==> src/rtl/clock_pkg.sv <==
// Shared 7-segment patterns, scan digit positions and capture FSM states.
// Used by both the scan driver and the capture side; pure constants and helpers, no timing.
package clock_pkg;

  localparam logic [6:0] SEG_0 = 7'h7E;
  localparam logic [6:0] SEG_1 = 7'h30;
  localparam logic [6:0] SEG_2 = 7'h6D;
  localparam logic [6:0] SEG_3 = 7'h79;
  localparam logic [6:0] SEG_4 = 7'h33;
  localparam logic [6:0] SEG_5 = 7'h5B;
  localparam logic [6:0] SEG_6 = 7'h5F;
  localparam logic [6:0] SEG_7 = 7'h70;
  localparam logic [6:0] SEG_8 = 7'h7F;
  localparam logic [6:0] SEG_9 = 7'h7B;

  localparam int POS_SEC_ONES  = 0;
  localparam int POS_SEC_TENS  = 1;
  localparam int POS_MIN_ONES  = 2;
  localparam int POS_MIN_TENS  = 3;
  localparam int POS_HOUR_ONES = 4;
  localparam int POS_HOUR_TENS = 5;

  typedef enum logic [1:0] {HUNT, COLLECT, PUBLISH} cap_state_e;

  function automatic logic is_onehot6(input logic [5:0] v);
    return (v != 6'd0) && ((v & (v - 6'd1)) == 6'd0);
  endfunction

  function automatic logic [2:0] pos_index(input logic [5:0] v);
    logic [2:0] idx;
    idx = 3'd0;
    for (int i = 0; i < 6; i++) begin
      if (v[i]) idx = 3'(i);
    end
    return idx;
  endfunction

endpackage

==> src/rtl/seg_scan_capture_dec.sv <==
// Combinational 7-segment pattern to BCD decode; unknown patterns flag bad.
// Zero latency, no flow control.
module seg7_to_bcd
  import clock_pkg::*;
(
  input  logic [6:0] seg,
  output logic [3:0] bcd,
  output logic       bad
);

  always_comb begin
    bcd = 4'd0;
    bad = 1'b0;
    case (seg)
      SEG_0:   bcd = 4'd0;
      SEG_1:   bcd = 4'd1;
      SEG_2:   bcd = 4'd2;
      SEG_3:   bcd = 4'd3;
      SEG_4:   bcd = 4'd4;
      SEG_5:   bcd = 4'd5;
      SEG_6:   bcd = 4'd6;
      SEG_7:   bcd = 4'd7;
      SEG_8:   bcd = 4'd8;
      SEG_9:   bcd = 4'd9;
      default: bad = 1'b1;
    endcase
  end

endmodule

==> src/rtl/seg_scan_capture.sv <==
// Receive side of the multiplexed 7-seg scan bus: sync, debounce, decode, assemble HH:MM:SS frames.
// frame_valid/frame_err one cycle after the completing digit accept; inputs are sampled, no backpressure.
module seg_scan_capture
  import clock_pkg::*;
#(
  parameter int STABLE_CYCLES  = 16,
  parameter int TIMEOUT_CYCLES = 500_000
) (
  input  logic       clk_50m,
  input  logic       cr,
  input  logic [6:0] seg,
  input  logic [7:0] pos,
  output logic [7:0] hour,
  output logic [7:0] minute,
  output logic [7:0] second,
  output logic       frame_valid,
  output logic       frame_err,
  output logic       link_lost
);

  localparam int SW = $clog2(STABLE_CYCLES);
  localparam int TW = $clog2(TIMEOUT_CYCLES + 1);
  localparam logic [SW-1:0] STABLE_MAX  = SW'(STABLE_CYCLES - 1);
  localparam logic [TW-1:0] TIMEOUT_MAX = TW'(TIMEOUT_CYCLES);

  logic [6:0]        seg_m, seg_s, seg_q;
  logic [7:0]        pos_m, pos_s, pos_q;
  logic [SW-1:0]     stab_cnt;
  logic              stab_taken, changed, stable_hit, accept;
  logic [2:0]        acc_idx;
  logic [3:0]        dec_bcd;
  logic              dec_bad;
  cap_state_e        state, state_nxt;
  logic [5:0]        mask;
  logic              frame_bad;
  logic [5:0][3:0]   slot;
  logic              pend_vld, pend_bad;
  logic [2:0]        pend_idx;
  logic [3:0]        pend_bcd;
  logic              wr_vld, wr_bad, mask_full_nxt;
  logic [2:0]        wr_idx;
  logic [3:0]        wr_bcd;
  logic [TW-1:0]     to_cnt;
  logic              timeout_hit, range_ok, publish_ok;
  logic [7:0]        hour_q, minute_q, second_q;

  always_ff @(posedge clk_50m or negedge cr) begin
    if (!cr) begin
      seg_m <= '0; seg_s <= '0; seg_q <= '0;
      pos_m <= '0; pos_s <= '0; pos_q <= '0;
    end else begin
      seg_m <= seg;   seg_s <= seg_m; seg_q <= seg_s;
      pos_m <= pos;   pos_s <= pos_m; pos_q <= pos_s;
    end
  end

  // One accept per stable period: stab_taken blocks re-accept until the bus moves.
  assign changed    = {seg_s, pos_s} != {seg_q, pos_q};
  assign stable_hit = !changed && (stab_cnt == STABLE_MAX) && !stab_taken;
  assign accept     = stable_hit && is_onehot6(pos_s[5:0]);
  assign acc_idx    = pos_index(pos_s[5:0]);

  always_ff @(posedge clk_50m or negedge cr) begin
    if (!cr) begin
      stab_cnt   <= '0;
      stab_taken <= 1'b0;
    end else if (changed) begin
      stab_cnt   <= '0;
      stab_taken <= 1'b0;
    end else begin
      if (stab_cnt != STABLE_MAX) stab_cnt <= stab_cnt + SW'(1);
      if (stable_hit) stab_taken <= 1'b1;
    end
  end

  seg7_to_bcd u_dec (
    .seg (seg_s),
    .bcd (dec_bcd),
    .bad (dec_bad)
  );

  // A digit held over from PUBLISH takes priority; accepts cannot arrive back to back.
  always_comb begin
    wr_vld = 1'b0;
    wr_idx = acc_idx;
    wr_bcd = dec_bcd;
    wr_bad = dec_bad;
    if (state == COLLECT && pend_vld) begin
      wr_vld = 1'b1;
      wr_idx = pend_idx;
      wr_bcd = pend_bcd;
      wr_bad = pend_bad;
    end else if (accept && (state == COLLECT ||
                            (state == HUNT && acc_idx == 3'(POS_SEC_ONES)))) begin
      wr_vld = 1'b1;
    end
  end

  assign mask_full_nxt = (mask | (6'd1 << wr_idx)) == 6'h3F;
  assign timeout_hit   = to_cnt == TIMEOUT_MAX;

  always_ff @(posedge clk_50m or negedge cr) begin
    if (!cr) state <= HUNT;
    else     state <= state_nxt;
  end

  always_comb begin
    state_nxt = state;
    case (state)
      HUNT:    if (wr_vld) state_nxt = COLLECT;
      COLLECT: begin
        if (wr_vld && mask_full_nxt)    state_nxt = PUBLISH;
        else if (!wr_vld && timeout_hit) state_nxt = HUNT;
      end
      PUBLISH: state_nxt = COLLECT;
      default: state_nxt = HUNT;
    endcase
  end

  always_ff @(posedge clk_50m or negedge cr) begin
    if (!cr) begin
      mask      <= '0;
      frame_bad <= 1'b0;
      slot      <= '0;
      pend_vld  <= 1'b0;
      pend_idx  <= '0;
      pend_bcd  <= '0;
      pend_bad  <= 1'b0;
    end else begin
      if (state == PUBLISH || state_nxt == HUNT) begin
        mask      <= '0;
        frame_bad <= 1'b0;
      end else if (wr_vld) begin
        mask[wr_idx] <= 1'b1;
        frame_bad    <= frame_bad | wr_bad;
      end
      if (wr_vld) slot[wr_idx] <= wr_bcd;
      pend_vld <= (state == PUBLISH) && accept;
      if (state == PUBLISH && accept) begin
        pend_idx <= acc_idx;
        pend_bcd <= dec_bcd;
        pend_bad <= dec_bad;
      end
    end
  end

  // link_lost rises together with saturation and stays up until the next accept.
  always_ff @(posedge clk_50m or negedge cr) begin
    if (!cr) begin
      to_cnt    <= '0;
      link_lost <= 1'b1;
    end else if (accept) begin
      to_cnt    <= '0;
      link_lost <= 1'b0;
    end else begin
      if (!timeout_hit) to_cnt <= to_cnt + TW'(1);
      if (to_cnt >= TIMEOUT_MAX - TW'(1)) link_lost <= 1'b1;
    end
  end

  always_ff @(posedge clk_50m or negedge cr) begin
    if (!cr) begin
      hour_q   <= 8'h00;
      minute_q <= 8'h00;
      second_q <= 8'h00;
    end else if (publish_ok) begin
      hour_q   <= {slot[POS_HOUR_TENS], slot[POS_HOUR_ONES]};
      minute_q <= {slot[POS_MIN_TENS],  slot[POS_MIN_ONES]};
      second_q <= {slot[POS_SEC_TENS],  slot[POS_SEC_ONES]};
    end
  end

  always_comb begin
    range_ok = (slot[POS_SEC_TENS] <= 4'd5) && (slot[POS_MIN_TENS] <= 4'd5) &&
               ({slot[POS_HOUR_TENS], slot[POS_HOUR_ONES]} <= 8'h23) &&
               (slot[POS_SEC_ONES] <= 4'd9) && (slot[POS_MIN_ONES] <= 4'd9) &&
               (slot[POS_HOUR_ONES] <= 4'd9);
    publish_ok  = (state == PUBLISH) && !frame_bad && range_ok;
    frame_valid = publish_ok;
    frame_err   = (state == PUBLISH) && !publish_ok;
    hour   = publish_ok ? {slot[POS_HOUR_TENS], slot[POS_HOUR_ONES]} : hour_q;
    minute = publish_ok ? {slot[POS_MIN_TENS],  slot[POS_MIN_ONES]}  : minute_q;
    second = publish_ok ? {slot[POS_SEC_TENS],  slot[POS_SEC_ONES]}  : second_q;
  end

endmodule

==> config.mk <==
export PLATFORM = ihp-sg13g2
export DESIGN_NAME = seg_scan_capture
export DESIGN_NICKNAME = d
export VERILOG_FILES = /design/src/rtl/clock_pkg.sv /design/src/rtl/seg_scan_capture_dec.sv /design/src/rtl/seg_scan_capture.sv
export SDC_FILE = /design/constraint.sdc
export NUM_CORES = 1
export LEC_CHECK = 0
export ABC_AREA = 0
export BUFFER_PORTS_ARGS = -buffer_cell sg13g2_buf_2
export CAP_MARGIN = 10
export CELL_PAD_IN_SITES_DETAIL_PLACEMENT = 0
export CELL_PAD_IN_SITES_GLOBAL_PLACEMENT = 1
export CORE_MARGIN = 20
export CORE_UTILIZATION = 42
export CTS_BUF_LIST = sg13g2_buf_4
export DETAILED_ROUTE_END_ITERATION = 10
export PLACE_DENSITY = 0.8
export SLEW_MARGIN = 20
export SYNTH_ARGS = -nofsm -noshare
export SYNTH_HDL_FRONTEND = slang
export SYNTH_HIERARCHICAL = 1
export SYNTH_SLANG_ARGS = --single-unit
==> constraint.sdc <==
create_clock -name clk_50m -period 2 [get_ports clk_50m]
set_input_delay 0.1 -clock clk_50m [delete_from_list [all_inputs] [get_ports clk_50m]]
set_output_delay 0.1 -clock clk_50m [all_outputs]
set_load 0.02 [all_outputs]
==> results of run 1 <==
area by class of cell:
class | count | area [um^2] | share of cell area [%]
Sequential cell | 136 | 6660 | 54.0
Multi-Input combinational cell | 327 | 3790 | 30.8
Inverter | 27 | 147 | 1.19
Timing Repair Buffer | 102 | 973 | 7.89
Clock inverter | 8 | 43.5 | 0.353
Clock buffer | 49 | 711 | 5.77
metrics by stage:
stage | instances | worst slack (ns) | hold WS (ns) | total power, mW
after floorplan | 519 | 0.578 | 0.132 | 3.79
after global placement | 576 | 0.359 | 0.184 | 3.85
after detailed placement | 576 | 0.286 | 0.184 | 3.85
after CTS | 649 | 0.0146 | 0.154 | 5.47
after global routing | 649 | 0.0382 | 0.128 | 5.61
final | 649 | 0.193 | 0.178 | 5.43
registers in the layout, indices dropped and copies added, names as in the netlist, 3 cells and up:
| register | count |
|---|---|
| pend_bcd | 4 |
| to_cnt | 19 |
| seg_s | 7 |
| pend_idx | 3 |
| minute_q | 8 |
| mask | 6 |
| second_q | 8 |
| seg_q | 7 |
| seg_m | 7 |
| slot | 24 |
| pos_m | 8 |
| pos_s | 8 |
| stab_cnt | 4 |
| hour_q | 8 |
| pos_q | 8 |
kinds of logic after synthesis:
group | Yosys count
flip-flops | 136
XOR/XNOR | 34
AND/OR/NAND/NOR | 185
multiplexers | 52
AO/OA/AOI/OAI | 56
buffers and inverters | 56
layout by cell type (no fill, tap or decap), types with 2 or more instances in the layout:
cell type,n
nand3b_1,9
nor2b_1,8
dfrbpq_1,136
or2_1,7
xor2_1,20
nand3_1,19
nor3_2,2
and4_1,8
nor4_2,3
o21ai_1,15
and2_1,8
nor3_1,21
buf_2,48
inv_1,35
nor2_1,46
dlygate4sd3_1,16
nand2_1,17
nand2b_1,5
mux2_1,52
buf_4,49
buf_1,38
a21oi_1,23
a22oi_1,5
and3_1,2
a221oi_1,5
nor2b_2,4
a21o_1,5
a21oi_2,3
or4_1,4
xnor2_1,14
nor4_1,9
nand4_1,11
worst max-delay path, delay by kind of cell, from the launching register on:
family	cells	cell delay (ns)
and+or+nand+nor	3	0.38
buffers and inverters	3	0.48
muxes	1	0.20
DFF	1	0.24
routing by layer:
layer / up-vias / track usage [%] / share of wire [%]
Metal1: 2156 / - / -
Metal2: 1831 / 14.3 / 54
Metal3: 37 / 9.52 / 45
Metal4: 0 / 0 / 1.3
Metal5: - / 0 / 0
report_power, final:
part           internal (mW)  total, mW  switching (mW)
Sequential              3.68       3.70          0.0176
Combinational         0.0606      0.137          0.0766
Clock                  0.904       1.60           0.695
Total                   4.64       5.43           0.789
worst min path at each step:
| stage | slack, ns | cells after the start | startpoint | endpoint |
|---|---|---|---|---|
| detailed placement | 0.18 | 0 | seg_m[4]$_DFF_PN0_ | seg_s[4]$_DFF_PN0_ |
| floorplan | 0.13 | 0 | pos[0] | pos_m[0]$_DFF_PN0_ |
| CTS | 0.15 | 2 | seg[0] | seg_m[0]$_DFF_PN0_ |
| global route | 0.13 | 2 | seg[4] | seg_m[4]$_DFF_PN0_ |
| finish | 0.18 | 2 | pos[2] | pos_m[2]$_DFF_PN0_ |
| global placement | 0.18 | 0 | pos_m[0]$_DFF_PN0_ | pos_s[0]$_DFF_PN0_ |
what timing repair did:
action                                 CTS  global route
endpoints found under the hold margin   17             0
setup endpoints to repair                0            17
gates resized for setup                  0             3
setup buffers                            0             0
hold buffers                            16             0
==> qor.csv, run 1 <==
stage;metric;value;unit
placed_design;GPL Wtd Cong;0.486;
sta;setup TNS;0;ns
critical_path;Worst R2R Path Depth;6;
logic_synthesis;Simple-Gate Fraction of Synth Area;16.3;%
global_route;vias in the first global route;4382;
logic_synthesis;top_reg_cell synth;dfrbpq_1;
logic_synthesis;sequential fraction of the synthesis area;61.1;%
cells_and_area;number of antenna diodes;0;
cells_and_area;share of layout cells above drive strength 1;17.1;%
sta;Final setup viols;0;
status;run status;finished with violations;
cts;Sink Count;136;
sta;period utilisation layout;90.3;%
drt;DR pass1 iterations;4;
critical_path;Crit path required time;1.90;ns
drt;Metal3 Wirelength;7660;um
drt;WL/cell;26.1;um
critical_path;worst path cell trace;nor2b_2, nand3_1, nor3_1, buf_1, buf_2, mux2_1, buf_2;
drt;antenna viol nets, final;0;
drt;# DRC;0;
critical_path;Worst R2R End;slot[22]$_DFFE_PN0P_;
critical_path;Setup crit end;second[6];
global_route;pin count of the biggest net entering global routing;17;
critical_path;CP Class;reg2out;
sta;Hold Vio Cnt, Final;0;
placed_design;Area after DPL;0.0113;mm^2
logic_synthesis;most frequent cells after synthesis;dfrbpq_1, mux2_1, nor2_1, inv_1, a21oi_1;
critical_path;Crit Path Max Fanout;8;
power_and_ir_drop;VDD IR-drop max;4.96;mV
logic_synthesis;XOR/XNOR Fraction of Synth Area;4.53;%
sta;Tightest Pin Transition;0.374;ns
logic_synthesis;Synth cell types;34;
floorplanning;tapcell count;0;
logic_synthesis;compound-gate portion of the synthesized area;5.31;%
power_and_ir_drop;PD cells;441;mW/mm^2
drt;Via-to-Cell Ratio;6.20;
critical_path;Crit. End Element;primary output;
min_path;worst hold path class;in2reg;
logic_synthesis;largest family of logic cells by synthesized area;simple AND/OR/NAND/NOR gates;
critical_path;r2r setup slk;0.30;ns
cts;H-Tree Level Count;5;
global_route;first-pass GRT wire length;27500;um
logic_synthesis;Yosys warning count;4;
drt;Routed WL;17000;um
job;Max Cap Viol;0;
sta;Tmin final;1.81;ns
cells_and_area;# fillers;1390;
cts;CTS tree;built;
cts;clock root cell;buf_4;
cts;clk buf depth;3;
critical_path;Reg-to-Reg Start;pos_s[2]$_DFF_PN0_;
sta;Worst Skew;0.0108;ns
cts;clock transition at the registers of the reported paths;0.04;ns
logic_synthesis;most common cell in the netlist;dfrbpq_1;
critical_path;CP Launch Type;flop;
cells_and_area;fin area;0.0123;mm^2
sta;Slew Viols, Final;0;
sta;unrepaired setup endpoints after global routing;no;
sta;Rel. slew slack;85.1;%
floorplanning;I/O pin count;44;
floorplanning;Die Height;201;um
cts;cts bufs inserted;49;
placed_design;DP Wirelength;12300;um
floorplanning;Die ar.;0.0405;mm^2
critical_path;Critical Path AT;1.71;ns
logic_synthesis;mux contribution to synthesized area;8.65;%
logic_synthesis;Synth area leaders;dfrbpq_1, mux2_1, nor2_1;
critical_path;CP startpoint;state[1]$_DFF_PN0_;
cells_and_area;# nets final;660;
critical_path;cell mode on critical path;buf_2;
power_and_ir_drop;leak pwr;852;nW
global_route;total gr overflow;0;
global_route;initial antenna violation count;0;
logic_synthesis;flops & latches, synth;136;
placed_design;buffers added on ports;43;
cts;Clk Latency, worst-skew pair;0.39;ns
logic_synthesis;post-synthesis average cell area;21.0;um^2
cells_and_area;Layout area overhead;13.1;%
floorplanning;initial core utilization;43.8;%
drt;DRT Metal2 WL;9080;um
critical_path;CP max stage delay;0.24;ns
floorplanning;core area;0.0249;mm^2
logic_synthesis;Synth Net Count;536;
global_route;GRT Util Overall;5.84;%
sta;pins over their fanout limit;1;
drt;1st-iter DRT viols;159;
sta;Peak Freq;0.553;GHz
drt;Metal4 WL;212;um
logic_synthesis;Synth area leader;dfrbpq_1;
drt;DR vias;4024;
logic_synthesis;Post-Synthesis Cells;519;
logic_synthesis;top cell type's share of synthesized area;61.1;%
critical_path;cell at the slowest stage of the critical path;dfrbpq_1;
logic_synthesis;synthesized area;0.0109;mm^2
floorplanning;row cnt;41;
status;failing checks;fanout limit;
cells_and_area;Core Util, Final;49.5;%
floorplanning;Die Width;201;um
Power figures use the tool's default switching activity.
==> run 2, diff against run 1 <==
--- a/config.mk
+++ b/config.mk
@@ -6,7 +6,7 @@
 export NUM_CORES = 1
 export LEC_CHECK = 0
 export ABC_AREA = 0
-export BUFFER_PORTS_ARGS = -buffer_cell sg13g2_buf_2
+export BUFFER_PORTS_ARGS = -buffer_cell sg13g2_buf_4
 export CAP_MARGIN = 10
 export CELL_PAD_IN_SITES_DETAIL_PLACEMENT = 0
 export CELL_PAD_IN_SITES_GLOBAL_PLACEMENT = 1
==> run 2 against run 1 <==
Compared with the run above: the flow still finishes with violations (fanout limit); worst hold slack lost 0.079 ns; first-iteration DRC count rose by 28%; critical path depth stayed put; critical endpoint is now minute[0]; largest cell class unchanged.
==> qor.csv, run 2 (synthesis results as in run 1) <==
stage;metric;value;unit;change
status;run status;finished with violations;;
status;failing checks;fanout limit;;
cts;clock transition at the registers of the reported paths;0.04;ns;about the same
power_and_ir_drop;leak pwr;845;nW;-0.88%
cts;CTS tree;built;;
drt;top layer in use;Metal5;;
cells_and_area;share of layout cells above drive strength 1;16.7;%;-0.36 points
sta;Tightest Pin Transition;0.408;ns;+0.0341 ns
power_and_ir_drop;PD cells;433;mW/mm^2;-1.8%
placed_design;Place WS;0.319;ns;+0.0328 ns
sta;Tmin final;1.79;ns;-0.0204 ns
critical_path;Crit path required time;1.90;ns;about the same
floorplanning;Die ar.;0.0405;mm^2;unchanged
drt;antenna viol nets, final;0;;unchanged
global_route;total gr overflow;0;;unchanged
sta;Peak Freq;0.560;GHz;+1.1%
placed_design;Area after DPL;0.0116;mm^2;+2.2%
floorplanning;I/O pin count;44;;unchanged
cells_and_area;biggest regs;slot (24), to_cnt (19);;
drt;Metal4 WL;609;um;+190%
sta;Worst Skew;0.0112;ns;+0.000362 ns
floorplanning;initial core utilization;43.8;%;unchanged
floorplanning;row cnt;41;;unchanged
power_and_ir_drop;VDD IR-drop max;2.76;mV;-44%
critical_path;Crit Path Max Fanout;8;;unchanged
cells_and_area;# fillers;1371;;-1.4%
drt;DR pass1 iterations;4;;unchanged
floorplanning;Die Width;201;um;unchanged
drt;# DRC;0;;unchanged
drt;Metal3 Wirelength;7560;um;-1.3%
cells_and_area;Reg area;0.00666;mm^2;unchanged
global_route;vias in the first global route;4435;;+1.2%
cells_and_area;Finished Layout Cells;651;;+0.31%
sta;pins over their fanout limit;1;;unchanged
drt;DR vias;4143;;+3.0%
power_and_ir_drop;Design Power;5.44;mW;+0.12%
floorplanning;core area;0.0249;mm^2;unchanged
global_route;pin count of the biggest net entering global routing;17;;unchanged
drt;Routed WL;17100;um;+0.84%
cts;Sink Count;136;;unchanged
critical_path;Crit. End Element;primary output;;
floorplanning;Die Height;201;um;unchanged
cts;Clk Latency, worst-skew pair;0.38;ns;about the same
drt;1st-iter DRT viols;204;;+28%
cells_and_area;fin area;0.0126;mm^2;+1.9%
sta;Final setup viols;0;;unchanged
cells_and_area;Top reg by flops;slot;;
placed_design;placed insts;579;;+0.52%
sta;unrepaired setup endpoints after global routing;no;;
placed_design;GPL Wtd Cong;0.485;;-0.21%
cts;clk buf depth;3;;unchanged
critical_path;CP Class;reg2out;;
cells_and_area;most frequent cells in the layout;dfrbpq_1, buf_4, mux2_1;;
sta;Hold Vio Cnt, Final;0;;unchanged
cells_and_area;most common cell after layout, fill and taps aside;dfrbpq_1;;
placed_design;DP Wirelength;12600;um;+2.2%
critical_path;Critical Path AT;1.69;ns;-0.02 ns
global_route;GRT Util Overall;5.90;%;+0.056 points
cts;cts bufs inserted;49;;unchanged
cells_and_area;Core Util, Final;50.4;%;+0.95 points
placed_design;buffers added on ports;43;;unchanged
drt;Via-to-Cell Ratio;6.36;;+2.6%
drt;WL/cell;26.3;um;+0.53%
cells_and_area;number of antenna diodes;0;;unchanged
global_route;initial antenna violation count;0;;unchanged
sta;Hold WS;0.0983;ns;-0.0792 ns
sta;Slew Viols, Final;0;;unchanged
sta;setup TNS;0;ns;unchanged
sta;Rel. slew slack;83.7;%;-1.4 points
drt;DRT Metal2 WL;8870;um;-2.3%
critical_path;CP Launch Type;flop;;
sta;setup ws final;0.214;ns;+0.0204 ns
min_path;worst hold path class;in2async;;
cells_and_area;Multi-input gate area;0.00379;mm^2;unchanged
cts;H-Tree Level Count;5;;unchanged
cells_and_area;max FFs per register;24;;unchanged
floorplanning;tapcell count;0;;unchanged
global_route;first-pass GRT wire length;27800;um;+1.0%
sta;period utilisation layout;89.3;%;-1.0 points
job;Max Cap Viol;0;;unchanged
cells_and_area;# nets final;662;;+0.30%
cells_and_area;Layout area overhead;15.2;%;
cts;clock root cell;buf_4;;
run 2: final timing paths:
check                                   start                   end  slack [ns]  cells after the start
min reg2reg                pos_m[0]$_DFF_PN0_    pos_s[0]$_DFF_PN0_        0.19                      0
min                                        cr   mask[2]$_DFFE_PN0P_         0.1                      2
min in group clk_50m                   seg[1]    seg_m[1]$_DFF_PN0_        0.19                      2
max in group asynchronous                  cr    pos_s[3]$_DFF_PN0_        1.49                      4
max                        state[1]$_DFF_PN0_             minute[0]        0.21                      7
max reg2reg                pos_s[1]$_DFF_PN0_  slot[23]$_DFFE_PN0P_        0.28                      6
run 2: timing repair:
item | 4_1_cts | 5_1_grt
endpoints found under the setup margin | 0 | 17
endpoints found under the hold margin | 15 | 0
setup buffers | 0 | 0
hold buffers | 15 | 0
resized for setup | 0 | 3
run 2: cell type report:
cell class                 count  area share, %
sequential                   136           53.0
multi-input combinational    327           30.2
timing repair buffer         104           9.62
clock buffer                  49           5.66
inverter                      27           1.17
clock inverter                 8          0.347
run 2: metal layers:
metal   track usage [%]  vias up
Metal1                -     2167
Metal2             14.6     1863
Metal5                0        -
Metal3             9.42      109
Metal4           0.0995        4
run 2: worst max-delay path, stage by stage (launching register included):
cell and delay [ns]:
dfrbpq_1 0.24, nor2b_2 0.18, nand3_1 0.10, nor3_1 0.12
buf_1 0.18, buf_2 0.19, mux2_1 0.20, buf_4 0.09
run 2: where the power goes:
group | internal (mW) | switching (mW)
sequential | 3.68 | 0.0165
combinational | 0.0663 | 0.0788
clock | 0.904 | 0.694
==> run 3, diff against run 2 <==
--- a/config.mk
+++ b/config.mk
@@ -5,7 +5,7 @@
 export SDC_FILE = /design/constraint.sdc
 export NUM_CORES = 1
 export LEC_CHECK = 0
-export ABC_AREA = 0
+export ABC_AREA = 1
 export BUFFER_PORTS_ARGS = -buffer_cell sg13g2_buf_4
 export CAP_MARGIN = 10
 export CELL_PAD_IN_SITES_DETAIL_PLACEMENT = 0
@@ -14,7 +14,8 @@
 export CORE_UTILIZATION = 42
 export CTS_BUF_LIST = sg13g2_buf_4
 export DETAILED_ROUTE_END_ITERATION = 10
-export PLACE_DENSITY = 0.8
+export PLACE_DENSITY = 0.81
+export SKIP_CTS_REPAIR_TIMING = 1
 export SLEW_MARGIN = 20
 export SYNTH_ARGS = -nofsm -noshare
 export SYNTH_HDL_FRONTEND = slang
==> run 3 against run 2 <==
Compared with the run above: the run still ends with fanout limit unresolved; via count is 0.72% higher; register-to-register slack improved by 0.13 ns; design area fell by 2.3%; flip-flop and latch count unchanged; clock skew hardly changed; power increased by 0.10%; die area fell by 3.4%; largest cell class unchanged; final cell count is 11% higher.
==> qor.csv, run 3 <==
stage;metric;value;unit;change
floorplanning;initial core utilization;42.8;%;-0.95 points
global_route;pin count of the biggest net entering global routing;17;;unchanged
drt;antenna viol nets, final;0;;unchanged
cts;clock root cell;buf_4;;
logic_synthesis;Yosys warning count;4;;unchanged
sta;Worst Skew;0.0109;ns;-0.000311 ns
critical_path;Critical Path AT;1.73;ns;+0.04 ns
cells_and_area;Layout area overhead;17.6;%;
drt;Metal4 WL;162;um;-73%
cells_and_area;most common cell after layout, fill and taps aside;dfrbpq_1;;
critical_path;CP Class;reg2out;;
cts;clk buf depth;3;;unchanged
logic_synthesis;Synth cell types;28;;-18%
power_and_ir_drop;Design Power;5.44;mW;+0.10%
critical_path;worst path cell trace;inv_1, nor2_2, inv_2, nor3_2, inv_1, nor3_1, and2_2, inv_2, buf_2, buf_2, o21ai_1, buf_4;;
status;run status;finished with violations;;
cells_and_area;number of antenna diodes;0;;unchanged
drt;# DRC;0;;unchanged
cts;Sink Count;136;;unchanged
logic_synthesis;most common cell in the netlist;dfrbpq_1;;
floorplanning;Die Height;198;um;-1.7%
critical_path;CP Launch Type;flop;;
critical_path;Crit. End Element;primary output;;
sta;Peak Freq;0.548;GHz;-2.2%
placed_design;GPL Wtd Cong;0.501;;+3.3%
floorplanning;Die Width;198;um;-1.7%
placed_design;placed insts;649;;+12%
drt;1st-iter DRT viols;185;;-9.3%
logic_synthesis;synthesized area;0.0104;mm^2;-4.2%
critical_path;kind of cell adding the most delay to the critical path;buffers and inverters;;
sta;period utilisation layout;91.3;%;+2.0 points
drt;Routed WL;16300;um;-4.5%
power_and_ir_drop;leak pwr;828;nW;-2.0%
job;Max Cap Viol;0;;unchanged
logic_synthesis;top cell type's share of synthesized area;63.8;%;+2.7 points
critical_path;Crit path buffers/inverters;7;;+4
cells_and_area;most frequent cells in the layout;dfrbpq_1, nand2_1, buf_4;;
placed_design;buffers added on ports;43;;unchanged
min_path;worst hold path class;reg2reg;;
logic_synthesis;sequential fraction of the synthesis area;63.8;%;+2.7 points
floorplanning;tapcell count;0;;unchanged
sta;Rel. slew slack;82.1;%;-1.6 points
drt;DRT Metal2 WL;9150;um;+3.2%
cells_and_area;Top reg by flops;slot;;
cts;cts bufs inserted;49;;unchanged
logic_synthesis;Synth Net Count;603;;+13%
cts;clock transition at the registers of the reported paths;0.04;ns;about the same
logic_synthesis;most frequent cells after synthesis;dfrbpq_1, nand2_1, inv_1, nor2_1, o21ai_1;;
drt;top layer in use;Metal4;;
drt;Via-to-Cell Ratio;5.76;;-9.6%
logic_synthesis;top_reg_cell synth;dfrbpq_1;;
logic_synthesis;Synth area leader;dfrbpq_1;;
sta;Tmin final;1.83;ns;+0.0395 ns
global_route;initial antenna violation count;0;;unchanged
power_and_ir_drop;VDD IR-drop max;5.99;mV;+120%
logic_synthesis;post-synthesis average cell area;17.8;um^2;-15%
cells_and_area;share of layout cells above drive strength 1;17.5;%;+0.77 points
global_route;first-pass GRT wire length;26900;um;-3.2%
cells_and_area;# nets final;736;;+11%
cts;CTS tree;built;;
floorplanning;I/O pin count;44;;unchanged
logic_synthesis;Post-Synthesis Cells;586;;+13%
cells_and_area;biggest regs;slot (24), to_cnt (19);;
global_route;GRT Util Overall;5.79;%;-0.10 points
critical_path;Crit Path Max Fanout;7;;-1
cells_and_area;max FFs per register;24;;unchanged
drt;DR pass1 iterations;5;;+1
cells_and_area;Finished Layout Cells;725;;+11%
sta;Slew Viols, Final;0;;unchanged
power_and_ir_drop;PD cells;443;mW/mm^2;+2.4%
drt;WL/cell;22.5;um;-14%
sta;pins over their fanout limit;1;;unchanged
cts;Clk Latency, worst-skew pair;0.38;ns;about the same
critical_path;CP max stage delay;0.18;ns;-0.06 ns
global_route;vias in the first global route;4405;;-0.68%
placed_design;DP Wirelength;12100;um;-3.6%
floorplanning;row cnt;41;;unchanged
critical_path;cell at the slowest stage of the critical path;dfrbpq_1;;
logic_synthesis;flops & latches, synth;136;;unchanged
sta;Tightest Pin Transition;0.448;ns;+0.0406 ns
global_route;total gr overflow;0;;unchanged
drt;Metal3 Wirelength;7000;um;-7.4%
status;failing checks;fanout limit;;
drt;DR vias;4173;;+0.72%
critical_path;Crit path required time;1.90;ns;about the same
cts;H-Tree Level Count;5;;unchanged
sta;Final setup viols;0;;unchanged
logic_synthesis;Synth area leaders;dfrbpq_1, nand2_1, o21ai_1;;
floorplanning;core area;0.0244;mm^2;-2.1%
sta;Hold Vio Cnt, Final;0;;unchanged
floorplanning;Die ar.;0.0391;mm^2;-3.4%
[run 3: path summary, 6_finish.rpt]
path	start	to	slack [ns]	cells past startpoint
max	state[1]$_DFF_PN0_	minute[2]	0.17	12
min	pos_m[3]$_DFF_PN0_	pos_s[3]$_DFF_PN0_	0.18	0
max reg2reg	pos_s[4]$_DFF_PN0_	slot[8]$_DFFE_PN0P_	0.41	10
min reg2reg	pos_m[3]$_DFF_PN0_	pos_s[3]$_DFF_PN0_	0.18	0
max in group asynchronous	cr	mask[1]$_DFFE_PN0P_	1.01	5
min in group asynchronous	cr	hour_q[0]$_DFF_PN0_	0.31	2
[run 3: report_power, final]
part | switching, mW | internal (mW) | total, mW
sequential | 0.0187 | 3.68 | 3.70
combinational | 0.0794 | 0.0626 | 0.142
clock | 0.700 | 0.904 | 1.60
[run 3: layout make-up]
| type | instances | area (um^2) |
|---|---|---|
| multi-input cells | 366 | 3300 |
| fillers | 1358 | 12100 |
| repair buffers | 98 | 1180 |
| inverters | 68 | 381 |
| clock buffers | 49 | 711 |
| flip-flops and latches | 136 | 6660 |
| clock inverters | 8 | 43.5 |
[run 3: cells by family after synthesis]
family	synth area share (%)
compound gates	7.54
mux	1.74
buf+inv	4.85
flops	63.8
simple gates	19.7
xor+xnor	2.36
[run 3: metrics by stage]
stage,hold WS [ns],setup WS (ns),area [um^2],TNS (ns),utilization (%)
after detailed placement,0.184,0.273,11200,0,45.9
after global placement,0.184,0.297,11200,0,45.9
after global routing,0.139,-0.0113,12300,-0.0113,50.3
final,0.183,0.174,12300,0,50.3
after floorplan,0.132,0.565,10400,0,-
after CTS,-0.211,-0.144,12000,-0.398,49.0
[run 3: routing by layer]
metal   vias up  global-route usage, %
Metal1     2262                      -
Metal2     1876                   14.4
Metal3       35                   9.25
Metal4        0                 0.0799
Metal5        -                      0
